--- src/rtl/vectored_interrupt_controller_pkg.sv ---
// Shared constants for the vectored interrupt controller: register map and FSM states.
package vectored_interrupt_controller_pkg;

  // Register window addresses on Reg_Addr
  localparam logic [1:0] VIC_REG_MASK    = 2'd0;
  localparam logic [1:0] VIC_REG_PENDING = 2'd1;
  localparam logic [1:0] VIC_REG_EDGE    = 2'd2;
  localparam logic [1:0] VIC_REG_STATUS  = 2'd3;

  // Request handshake states towards the core
  typedef enum logic [1:0] {
    VIC_IDLE = 2'd0,
    VIC_REQ  = 2'd1,
    VIC_GAP  = 2'd2
  } vic_state_e;

endpackage

--- src/rtl/vectored_interrupt_controller_arbiter.sv ---
// Combinational priority picker. In fixed mode the lowest set index wins; in
// rotating mode the search starts at ptr and wraps from NUM_CH-1 back to 0.
module interrupt_priority_arbiter #(
  parameter int NUM_CH = 8,
  parameter int ID_W   = 3
) (
  input  logic [NUM_CH-1:0] req,
  input  logic [ID_W-1:0]   ptr,
  input  logic              rr_mode,
  output logic              valid,
  output logic [ID_W-1:0]   idx
);

  // Two passes: channels at/after the start point, then the wrapped-around ones
  always_comb begin
    valid = 1'b0;
    idx   = '0;
    for (int i = 0; i < NUM_CH; i++) begin
      if (!valid && req[i] && (!rr_mode || (ID_W'(i) >= ptr))) begin
        valid = 1'b1;
        idx   = ID_W'(i);
      end
    end
    if (rr_mode) begin
      for (int i = 0; i < NUM_CH; i++) begin
        if (!valid && req[i] && (ID_W'(i) < ptr)) begin
          valid = 1'b1;
          idx   = ID_W'(i);
        end
      end
    end
  end

endmodule

--- src/rtl/vectored_interrupt_controller.sv ---
// External interrupt controller: synchronises NUM_CH request lines, keeps
// per-channel MASK/EDGE/PENDING state, arbitrates, and runs the
// EIC_IntReq/EIC_IntId/EIC_IntAck handshake with the core.
// Handshake: EIC_IntReq rises with a valid EIC_IntId and both stay frozen until
// a one-cycle EIC_IntAck; the request then drops for at least one cycle (GAP)
// before the next one may be raised. Ack outside REQ is ignored.
module vectored_interrupt_controller
  import vectored_interrupt_controller_pkg::*;
#(
  parameter int NUM_CH      = 8,
  parameter int ID_W        = 3,
  parameter int ROUND_ROBIN = 0,
  parameter int SYNC_STAGES = 2
) (
  input  logic              Sys_Clock,
  input  logic              Sys_Reset,
  input  logic [NUM_CH-1:0] Irq_In,
  input  logic              Reg_EnR,
  input  logic              Reg_EnW,
  input  logic [1:0]        Reg_Addr,
  input  logic [31:0]       Reg_DataW,
  output logic [31:0]       Reg_DataR,
  output logic              EIC_IntReq,
  output logic [ID_W-1:0]   EIC_IntId,
  input  logic              EIC_IntAck,
  output logic [1:0]        Dbg_State
);

  localparam logic RR_MODE = (ROUND_ROBIN != 0);

  logic [SYNC_STAGES-1:0][NUM_CH-1:0] sync_q, sync_d;
  logic [NUM_CH-1:0] synced, sync_prev_q, sync_prev_d, rise;
  logic [NUM_CH-1:0] mask_q, mask_d, edge_q, edge_d, pending_q, pending_d;
  logic [NUM_CH-1:0] ack_clr, w1c_clr;
  logic [31:0]       rdata_q, rdata_d, status_word;
  vic_state_e        state_q, state_d;
  logic              req_q, req_d;
  logic [ID_W-1:0]   id_q, id_d, ptr_q, ptr_d;
  logic              arb_valid;
  logic [ID_W-1:0]   arb_idx;

  if (NUM_CH < 32) begin : g_unused_hi
    logic unused_wdata_hi;
    assign unused_wdata_hi = ^Reg_DataW[31:NUM_CH];
  end

  // Synchroniser shift chain plus a delayed copy of the synced level for edge detection
  always_comb begin
    sync_d      = {sync_q[SYNC_STAGES-2:0], Irq_In};
    synced      = sync_q[SYNC_STAGES-1];
    sync_prev_d = synced;
    rise        = synced & ~sync_prev_q;
  end

  // Software-visible MASK/EDGE writes
  always_comb begin
    mask_d = mask_q;
    edge_d = edge_q;
    if (Reg_EnW && (Reg_Addr == VIC_REG_MASK)) mask_d = Reg_DataW[NUM_CH-1:0];
    if (Reg_EnW && (Reg_Addr == VIC_REG_EDGE)) edge_d = Reg_DataW[NUM_CH-1:0];
  end

  // Pending: edge channels latch rises (a new rise beats a same-cycle clear), level channels follow the line
  always_comb begin
    ack_clr = '0;
    for (int i = 0; i < NUM_CH; i++) begin
      if ((state_q == VIC_REQ) && EIC_IntAck && (id_q == ID_W'(i))) ack_clr[i] = 1'b1;
    end
    w1c_clr = '0;
    if (Reg_EnW && (Reg_Addr == VIC_REG_PENDING)) w1c_clr = Reg_DataW[NUM_CH-1:0];
    pending_d = (edge_q & ((pending_q & ~(ack_clr | w1c_clr)) | rise)) | (~edge_q & synced);
  end

  // Arbitration uses the registered MASK, so a same-cycle MASK write takes effect next cycle
  interrupt_priority_arbiter #(
    .NUM_CH (NUM_CH),
    .ID_W   (ID_W)
  ) u_arbiter (
    .req     (pending_q & mask_q),
    .ptr     (ptr_q),
    .rr_mode (RR_MODE),
    .valid   (arb_valid),
    .idx     (arb_idx)
  );

  // Request FSM: commit a winner, hold it until ack, then force one low cycle
  always_comb begin
    state_d = state_q;
    req_d   = req_q;
    id_d    = id_q;
    ptr_d   = ptr_q;
    unique case (state_q)
      VIC_IDLE: begin
        if (arb_valid) begin
          req_d   = 1'b1;
          id_d    = arb_idx;
          state_d = VIC_REQ;
        end
      end
      VIC_REQ: begin
        if (EIC_IntAck) begin
          req_d   = 1'b0;
          state_d = VIC_GAP;
          ptr_d   = (id_q == ID_W'(NUM_CH - 1)) ? '0 : id_q + 1'b1;
        end
      end
      VIC_GAP: state_d = VIC_IDLE;
      default: begin
        state_d = VIC_IDLE;
        req_d   = 1'b0;
      end
    endcase
  end

  // Registered read port; holds its value when not strobed
  always_comb begin
    status_word             = '0;
    status_word[31]         = req_q;
    status_word[ID_W-1:0]   = id_q;
    rdata_d                 = rdata_q;
    if (Reg_EnR) begin
      unique case (Reg_Addr)
        VIC_REG_MASK:    rdata_d = 32'(mask_q);
        VIC_REG_PENDING: rdata_d = 32'(pending_q);
        VIC_REG_EDGE:    rdata_d = 32'(edge_q);
        VIC_REG_STATUS:  rdata_d = status_word;
      endcase
    end
  end

  // State registers; reset discards pending events and withdraws the request at once
  always_ff @(posedge Sys_Clock or posedge Sys_Reset) begin
    if (Sys_Reset) begin
      sync_q      <= '0;
      sync_prev_q <= '0;
      mask_q      <= '0;
      edge_q      <= '0;
      pending_q   <= '0;
      rdata_q     <= '0;
      state_q     <= VIC_IDLE;
      req_q       <= 1'b0;
      id_q        <= '0;
      ptr_q       <= '0;
    end else begin
      sync_q      <= sync_d;
      sync_prev_q <= sync_prev_d;
      mask_q      <= mask_d;
      edge_q      <= edge_d;
      pending_q   <= pending_d;
      rdata_q     <= rdata_d;
      state_q     <= state_d;
      req_q       <= req_d;
      id_q        <= id_d;
      ptr_q       <= ptr_d;
    end
  end

  assign Reg_DataR  = rdata_q;
  assign EIC_IntReq = req_q;
  assign EIC_IntId  = id_q;
  assign Dbg_State  = state_q;

endmodule

--- config.mk ---
export PLATFORM = ihp-sg13g2
export DESIGN_NAME = vectored_interrupt_controller
export DESIGN_NICKNAME = d
export VERILOG_FILES = /design/src/rtl/vectored_interrupt_controller_pkg.sv /design/src/rtl/vectored_interrupt_controller_arbiter.sv /design/src/rtl/vectored_interrupt_controller.sv
export SDC_FILE = /design/constraint.sdc
export NUM_CORES = 1
export LEC_CHECK = 0
export BUFFER_PORTS_ARGS = -buffer_cell sg13g2_buf_2
export CORE_MARGIN = 30
export CORE_UTILIZATION = 36
export DETAILED_ROUTE_END_ITERATION = 6
export GPL_TIMING_DRIVEN = 1
export SYNTH_ARGS = -nofsm -noshare
export SYNTH_HDL_FRONTEND = slang
export SYNTH_SLANG_ARGS = --single-unit
export TNS_END_PERCENT = 20
--- constraint.sdc ---
create_clock -name Sys_Clock -period 1.75 [get_ports Sys_Clock]
set_input_delay 0.2625 -clock Sys_Clock [delete_from_list [all_inputs] [get_ports Sys_Clock]]
set_output_delay 0.2625 -clock Sys_Clock [all_outputs]
set_load 0.01 [all_outputs]
==> results of run 1 <==
-- worst max-delay path, stage by stage (launching register included) --
cell and delay [ns]:
dfrbpq_1 0.22, nand3b_1 0.16, nor2_1 0.24, a221oi_1 0.15, a21o_1 0.13
-- kinds of logic after synthesis --
logic type             after synthesis  synth area share
AOI/OAI and AO/OA                   43           0.09989
other                                1          0.001492
muxes                               27            0.1130
and+or+nand+nor                     50           0.08617
buffers and inverters               36           0.06491
DFF                                 63            0.6345
-- flip-flops by register name (all words and copies together) (netlist names) --
name         cells
Reg_DataR        9
edge_q           8
pending_q        8
EIC_IntId        3
sync_prev_q      8
sync_d           8
mask_q           8
EIC_IntReq       1
Dbg_State        2
sync_prev_d      8
-- metal layers --
layer	up-vias	share of wire	track usage	wire [um]
Metal1	924	-	-	-
Metal3	33	0.51	0.07618	4694
Metal2	777	0.47	0.09372	4298
Metal5	-	0	0	0
Metal4	0	0.019	0	170
-- final cells by class --
| type | instances | area, um2 |
|---|---|---|
| fill | 765 | 7392 |
| sequential | 63 | 3086 |
| multi-input combinational | 120 | 1455 |
| timing repair buffer | 58 | 564.3 |
| clock buffer | 17 | 391.9 |
| tie | 23 | 166.9 |
| inverter | 8 | 56.25 |
| clock inverter | 1 | 5.443 |
-- what timing repair did --
| action | CTS | global route |
|---|---|---|
| setup endpoints to repair | 0 | 0 |
| gates resized for setup | 0 | 0 |
| hold buffers | 0 | 8 |
| hold endpoints to repair | 0 | 8 |
-- final timing paths --
path,endpoint,cells past startpoint
max reg2reg,pending_q[6],4
min in group asynchronous,sync_prev_d[5],2
min reg2reg,sync_prev_d[0],0
max in group asynchronous,mask_q[4],4
min,Dbg_State[0],2
max,pending_q[6],4
-- power by group through the flow --
stage,logic [mW],clock network [mW],registers (mW)
after floorplan,0.328,0,2.36
after global placement,0.510,0,2.37
after detailed placement,0.527,0,2.38
after CTS,0.528,1.10,2.36
after global routing,0.596,1.17,2.39
final,0.532,1.08,2.36
-- synth_stat cells (2+ instances only) --
library cell   n
mux4_1         3
mux2_1        24
and2_1         3
a21oi_1        7
a221oi_1       8
and3_1         2
inv_1          7
a22oi_1       11
nor2b_1        2
nor2_1         9
a21o_1         9
dfrbpq_1      63
buf_1         25
nand2b_1       2
nand2_1       26
o21ai_1        8
-- metrics by stage --
stage	hold slack [ns]	setup slack, ns	power [mW]	instances
2_1_floorplan	0.1836	0.1754	2.683	242
3_3_place_gp	0.1837	0.5200	2.879	264
3_5_place_dp	0.1842	0.5103	2.903	264
4_1_cts	0.002316	0.7193	3.993	282
5_1_grt	0.07702	0.6463	4.149	290
6_report	0.09876	0.7369	3.967	290
==> results.ini, run 1 <==
[sta]
finalHoldViolations=0
setup_tns_ns=0
setup_violations=0
fin_crit_sh=0.5789
worst_slew_pin_slew_ns=0.4167
rsz0062_at_grt=false
drv_fanout=1
finalCriticalPeriod_ns=1.013
max_clock_freq_mhz=987.1
skew_ns=0.002599
relSlewSlack=0.8338
final_max_slew_viol_count=0

[global_route]
grt_max_degree=17
track_usage=0.04207
antenna_found_initial=0
grt_pass1_vias=1860
overflow=0
grt_pass1_wl_mm=13.74

[placed_design]
port_buffers=37
place_area_mm2=0.005198
dp_hpwl_mm=7.054
gp_congestion=0.5210

[worst_hold_path]
hold_path_class=input port to flip-flop
min_from=EIC_IntAck

[power]
power_frac_clock=0.271
power_frac_comb=0.134
p_per_area_mw_per_mm2=692.8
switchingPower_mw=0.7977
p_int_mw=3.169
vdd_drop_max_uv=7862
seqPwrFrac=0.595
leakage_nw=500.5
p_sw_frac=0.2011

[setup_path]
worst-setup-path-type=flip-flop to flip-flop
crit_path_end_kind=flip-flop
cp_data_required_time_ns=1.97
crit_start=Dbg_State[0]
r2r_slack_ns=0.74
worstPathArrival_ns=1.23
r2r_start=Dbg_State[0]
crit_path_start_kind=flip-flop
cp_max_fo=5

[clocking]
cts-buffers-inserted=17
clkTransAtPathRegs_ns=0.03
cts_max_path_buffers=2
cts_setup_buffers=0
root_buffer=buf_4
clock-sinks=63
htree_levels=4
cts_tree=done
clk_latency_ns=0.33

[cells_and_area]
fin_util=0.4365
diodes=0
syn_to_final_growth_pct=17.72
final_cell_mix=63 x dfrbpq_1, 39 x buf_2, 26 x nand2_1
final_common_cell=dfrbpq_1
design_area_mm2=0.005726
drive_gt1_frac=0.2069
num-nets-final=338

[flow_run]
cap_violations=0

[yosys]
netlist_area_mm2=0.004864
yosysSeqAreaShare=0.6345
ys_warn_count=1
yosys-top-cells-area=dfrbpq_1 63%, mux2_1 9.0%, nand2_1 3.9%
yosys.area.top_type=dfrbpq_1
ys_ff_latch=63
ys_types=27
syn_inst=220
synthFlopType=dfrbpq_1
avgSynthCellArea_um2=22.11
synth_top_cell_area_share=0.6345

[floorplanning]
dieArea_mm2=0.03106
nWellTaps=0
dieHeight_um=176.2
num_rows=30
die_w_um=176.2
initial_core_util=0.3708
core-area_mm2=0.01312
boundaryPins=85

[routing]
routed_wl_mm=9.162
vias_per_cell=5.979
drtAntennaViolNets=0
first_iter_violations=85
first_pass_iters=4
wire_per_inst_um=31.59
drc_errors=0
vias=1734

[status]
violations=max-fanout violations
status=complete, but fails checks

Power figures use the tool's default switching activity.
==> run 2: changes to the inputs <==
==> constraint.sdc (replaced) <==
create_clock -name Sys_Clock -period 0.9 [get_ports Sys_Clock]
set_input_delay 0.135 -clock Sys_Clock [delete_from_list [all_inputs] [get_ports Sys_Clock]]
set_output_delay 0.135 -clock Sys_Clock [all_outputs]
set_load 0.01 [all_outputs]
==> run 2 against run 1 <==
Net effect:
- the run ends with max-fanout violations, negative setup slack unresolved
- via count rose by 5.2%
- first-iteration DRC count down 18%
- wire length increased by 2.0%
- critical path depth rose by 1
- register-to-register slack worse by 0.74 ns
- global-route usage up 0.069 points
- design area grew 7.3%
- count of clock-buffer cells in the layout unchanged
- clock skew grew 0.0015 ns
- flip-flop and latch count stayed put
- sequential share of layout area fell by 3.6 points
- combinational power is 130% higher
==> results.ini, run 2 (synthesis results as in run 1) <==
[placed_design]
dp_cells=292
gp_congestion=0.5215
port_buffers=37
dp_hpwl_mm=7.260

[global_route]
antenna_found_initial=0
track_usage=0.04277
grt_pass1_vias=2076
overflow=0
grt_pass1_wl_mm=14.16
grt_max_degree=17

[setup_path]
max_stage_delay_ns=0.18
crit_path_end_kind=flip-flop
worst-setup-path-type=flip-flop to flip-flop
r2r_slack_ns=-0.002
path_cells=nand3b_1, nor2_1, buf_2, a221oi_1, a21o_1
cp.buffers_inverters=1
worstPathArrival_ns=1.12
cp_max_fo=4
slowest_stage=dfrbpq_1
critical-path-top-delay-family=simple AND/OR/NAND/NOR gates
cp_data_required_time_ns=1.12
crit_path_start_kind=flip-flop

[cells_and_area]
fill_cells=753
diodes=0
syn_to_final_growth_pct=26.33
multi_input_area_mm2=0.001455
final_common_cell=dfrbpq_1
instances_no_fill=325
fin_util=0.4685
num-nets-final=373
final_cell_mix=59 x dfrbpq_1, 42 x buf_2, 29 x buf_1
largest_reg_flops=9
drive_gt1_frac=0.2277
regArea_mm2=0.003094

[clocking]
cts_tree=done
clock-sinks=63
cts-buffers-inserted=17
cts_setup_buffers=0
htree_levels=4
cts_max_path_buffers=2
root_buffer=buf_4
clkTransAtPathRegs_ns=0.03
clk_latency_ns=0.33

[floorplanning]
num_rows=30
nWellTaps=0
core-area_mm2=0.01312
initial_core_util=0.3708
boundaryPins=85
dieHeight_um=176.2
die_w_um=176.2
dieArea_mm2=0.03106

[routing]
vias_per_cell=5.615
drc_errors=0
first_iter_violations=70
first_pass_iters=4
wire_per_inst_um=28.75
vias=1825
routed_wl_mm=9.345
drtAntennaViolNets=0

[sta]
relSlewSlack=0.9090
setup_violations=1
fin_crit_sh=1.002
finalHoldViolations=0
layout_setup_ws_ns=-0.002163
finalCriticalPeriod_ns=0.9022
skew_ns=0.004100
drv_fanout=1
worst_slew_pin_slew_ns=0.2281
max_clock_freq_mhz=1108
rsz0062_at_grt=true
final_max_slew_viol_count=0

[status]
violations=max-fanout violations, negative setup slack
status=complete, but fails checks

[power]
power_mw=7.881
vdd_drop_max_uv=11540
p_per_area_mw_per_mm2=1282
leakage_nw=478.0

[flow_run]
cap_violations=0

[worst_hold_path]
hold_path_class=input port to flip-flop

[run 2: changes by cell type in the layout (fill, tap and decap cells not counted), sizes merged]
cell,delta
buf,+27
dlygate4sd3,+7
dlygate4sd2,+1
[run 2: path summary, 6_finish.rpt]
path / start / end / cells past startpoint
worst max-delay path: Dbg_State[1] / pending_q[6] / 5
worst min-delay path: Reg_DataW[6] / edge_q[6] / 2
worst max register to register: Dbg_State[1] / pending_q[6] / 5
worst min register to register: sync_d[12] / sync_prev_d[4] / 0
max in group asynchronous: Sys_Reset / Reg_DataR[31] / 3
min in group asynchronous: Sys_Reset / mask_q[5] / 2
[run 2: per-stage QoR]
stage	hold slack, ns	setup TNS [ns]	instance area [um2]	setup slack [ns]
floorplan	0.1672	0	5026	0.01233
global placement	0.1838	-0.02261	5487	-0.009912
detailed placement	0.1842	-0.06670	5487	-0.02078
CTS	0.001113	-0.01819	6093	-0.01534
global route	0.007005	-0.5988	6145	-0.08048
finish	0.01850	-0.002163	6145	-0.002163
[run 2: worst register-to-register path: stages, from the launching register on]
cell      delay [ns]
dfrbpq_1        0.18
nand3b_1        0.17
nor2_1          0.10
buf_2           0.12
a221oi_1        0.09
a21o_1          0.12
[run 2: cell type report]
class                   instances  share of cell area
clock buffers                  17             0.06377
clock inverters                 1           0.0008857
inverters                       8            0.009448
multi-input cells             120              0.2368
flip-flops and latches         63              0.5034
tie cells                      23             0.02716
repair buffers                 93              0.1585
[run 2: timing repair]
action | 4_1_cts | 5_1_grt
hold buffers | 13 | 3
gates resized for setup | 2 | 4
setup endpoints to repair | 6 | 16
hold endpoints to repair | 17 | 3
pin swaps | 3 | 3
[run 2: layer usage]
| metal | vias to the layer above | wire [um] | GRT usage |
|---|---|---|---|
| Metal1 | 994 | - | - |
| Metal2 | 827 | 4434 | 0.08969 |
| Metal3 | 4 | 4858 | 0.08008 |
| Metal4 | 0 | 52 | 0.002156 |
| Metal5 | - | 0 | 0 |
[run 2: where the power goes]
part,switching (mW),internal (mW)
Combinational,0.600,0.618
Sequential,0.231,4.33
Clock,0.763,1.34
Total,1.59,6.29
==> run 3: changes to the inputs <==
==> constraint.sdc (replaced) <==
create_clock -name Sys_Clock -period 1.07 [get_ports Sys_Clock]
set_input_delay 0.1605 -clock Sys_Clock [delete_from_list [all_inputs] [get_ports Sys_Clock]]
set_output_delay 0.1605 -clock Sys_Clock [all_outputs]
set_load 0.01 [all_outputs]
==> run 3 against run 2 <==
Net effect:
- the flow finishes with violations (max-fanout violations)
- wire length shrank 2.9%
- sequential share of layout area grew 2.7 points
- global-route usage fell by 0.13 points
- flip-flop and latch count is the same
- combinational power decreased by 27%
- total power down 18%
- final cell count down 8.3%
- non-clock buffer count fell by 27
- clock power shrank 17%
- die area stayed put
- sequential power fell by 16%
- worst setup slack gained 0.025 ns
- critical endpoint unchanged
==> results.ini, run 3 (synthesis results as in run 1) <==
[cells_and_area]
final_common_cell=dfrbpq_1
num-nets-final=346
diodes=0
final_cell_mix=63 x dfrbpq_1, 42 x buf_2, 26 x nand2_1
drive_gt1_frac=0.2181
syn_to_final_growth_pct=19.58
largest_reg_flops=9
design_area_mm2=0.005817

[sta]
setup_violations=0
drv_fanout=1
layout_setup_ws_ns=0.02323
skew_ns=0.002629
rsz0062_at_grt=true
finalHoldViolations=0
final_max_slew_viol_count=0
worst_slew_pin_slew_ns=0.2294
fin_crit_sh=0.9783
max_clock_freq_mhz=955.3
relSlewSlack=0.9085
finalCriticalPeriod_ns=1.047

[setup_path]
cp_max_fo=5
crit_path_start_kind=flip-flop
worst-setup-path-type=flip-flop to flip-flop
worstPathArrival_ns=1.26
crit_path_end_kind=flip-flop
r2r_slack_ns=0.02
cp_data_required_time_ns=1.29

[floorplanning]
initial_core_util=0.3708
boundaryPins=85
dieArea_mm2=0.03106
nWellTaps=0
die_w_um=176.2
core-area_mm2=0.01312
num_rows=30
dieHeight_um=176.2

[routing]
vias_per_cell=5.973
wire_per_inst_um=30.45
wl_metal3_mm=4.769
first_pass_iters=4
routed_wl_mm=9.074
first_iter_violations=129
dr_wl_metal4_um=236
vias=1780
drc_errors=0
drtAntennaViolNets=0
wl_metal2_mm=4.063

[placed_design]
dp_hpwl_mm=7.024
pre_cts_slack_ns=0.01958
gp_congestion=0.5184
port_buffers=37
place_area_mm2=0.005273

[global_route]
overflow=0
antenna_found_initial=0
track_usage=0.04150
grt_pass1_wl_mm=13.73
grt_pass1_vias=1998
grt_max_degree=17

[clocking]
clkTransAtPathRegs_ns=0.03
htree_levels=4
clk_latency_ns=0.33
cts-resized-gates=0
cts_tree=done
cts_setup_buffers=0
cts_max_path_buffers=2
root_buffer=buf_4
cts-buffers-inserted=17
clock-sinks=63

[power]
leakage_nw=493.9
p_per_area_mw_per_mm2=1116
vdd_drop_max_uv=13760

[status]
violations=max-fanout violations
status=complete, but fails checks

[worst_hold_path]
hold_path_class=input port to flip-flop

[flow_run]
cap_violations=0

## run 3: cell count changes in the layout (fill, tap and decap cells not counted), sizes merged
cell	change
buf	-20
dlygate4sd2	-1
dlygate4sd3	-6
## run 3: what timing repair did
| action | CTS | global route |
|---|---|---|
| endpoints found under the hold margin | 9 | 0 |
| hold buffers | 9 | 0 |
| endpoints found under the setup margin | 0 | 8 |
## run 3: worst paths after layout
| kind | from | end | depth (start not counted) |
|---|---|---|---|
| min in group asynchronous | Sys_Reset | sync_prev_d[3] | 2 |
| worst max register to register | Dbg_State[1] | pending_q[6] | 4 |
| max in group asynchronous | Sys_Reset | Reg_DataR[5] | 4 |
| worst max-delay path | Dbg_State[1] | pending_q[6] | 4 |
| worst min-delay path | Reg_EnR | Reg_DataR[4] | 2 |
| worst min register to register | sync_d[14] | sync_prev_d[6] | 0 |
## run 3: report_power, final
part	internal (mW)	switching [mW]
clock network	1.13	0.626
registers	3.63	0.219
logic	0.439	0.446
## run 3: metrics by stage
| step | utilization | setup TNS (ns) | hold WS, ns | instances | power, mW |
|---|---|---|---|---|---|
| 3_5_place_dp | 0.4019 | 0 | 0.1842 | 271 | 4.758 |
| 5_1_grt | 0.4434 | -0.2444 | 0.01197 | 298 | 6.775 |
| 6_report | 0.4434 | 0 | 0.03066 | 298 | 6.490 |
| 3_3_place_gp | 0.4019 | 0 | 0.1842 | 271 | 4.732 |
| 2_1_floorplan | - | 0 | 0.1836 | 242 | 4.383 |
| 4_1_cts | 0.4434 | 0 | 0.01204 | 298 | 6.561 |
## run 3: routing by layer
metal / vias to the layer above / share of wire / global-route usage
Metal1: 946 / - / -
Metal2: 799 / 0.45 / 0.08768
Metal3: 31 / 0.53 / 0.07886
Metal4: 4 / 0.026 / 0
Metal5: - / 0.00055 / 0
## run 3: critical path: stages (launching register included)
cell      delay, ns
dfrbpq_1       0.21
nand3b_1       0.21
nor2_1         0.25
a221oi_1       0.14
a21o_1         0.13
## run 3: cell type report
cell class / count / area, um2
clock buffers: 17 / 391.9
clock inverters: 1 / 5.443
fillers: 773 / 7301
inverters: 8 / 58.06
multi-input cells: 120 / 1455
flip-flops and latches: 63 / 3086
tie cells: 23 / 166.9
repair buffers: 66 / 653.2
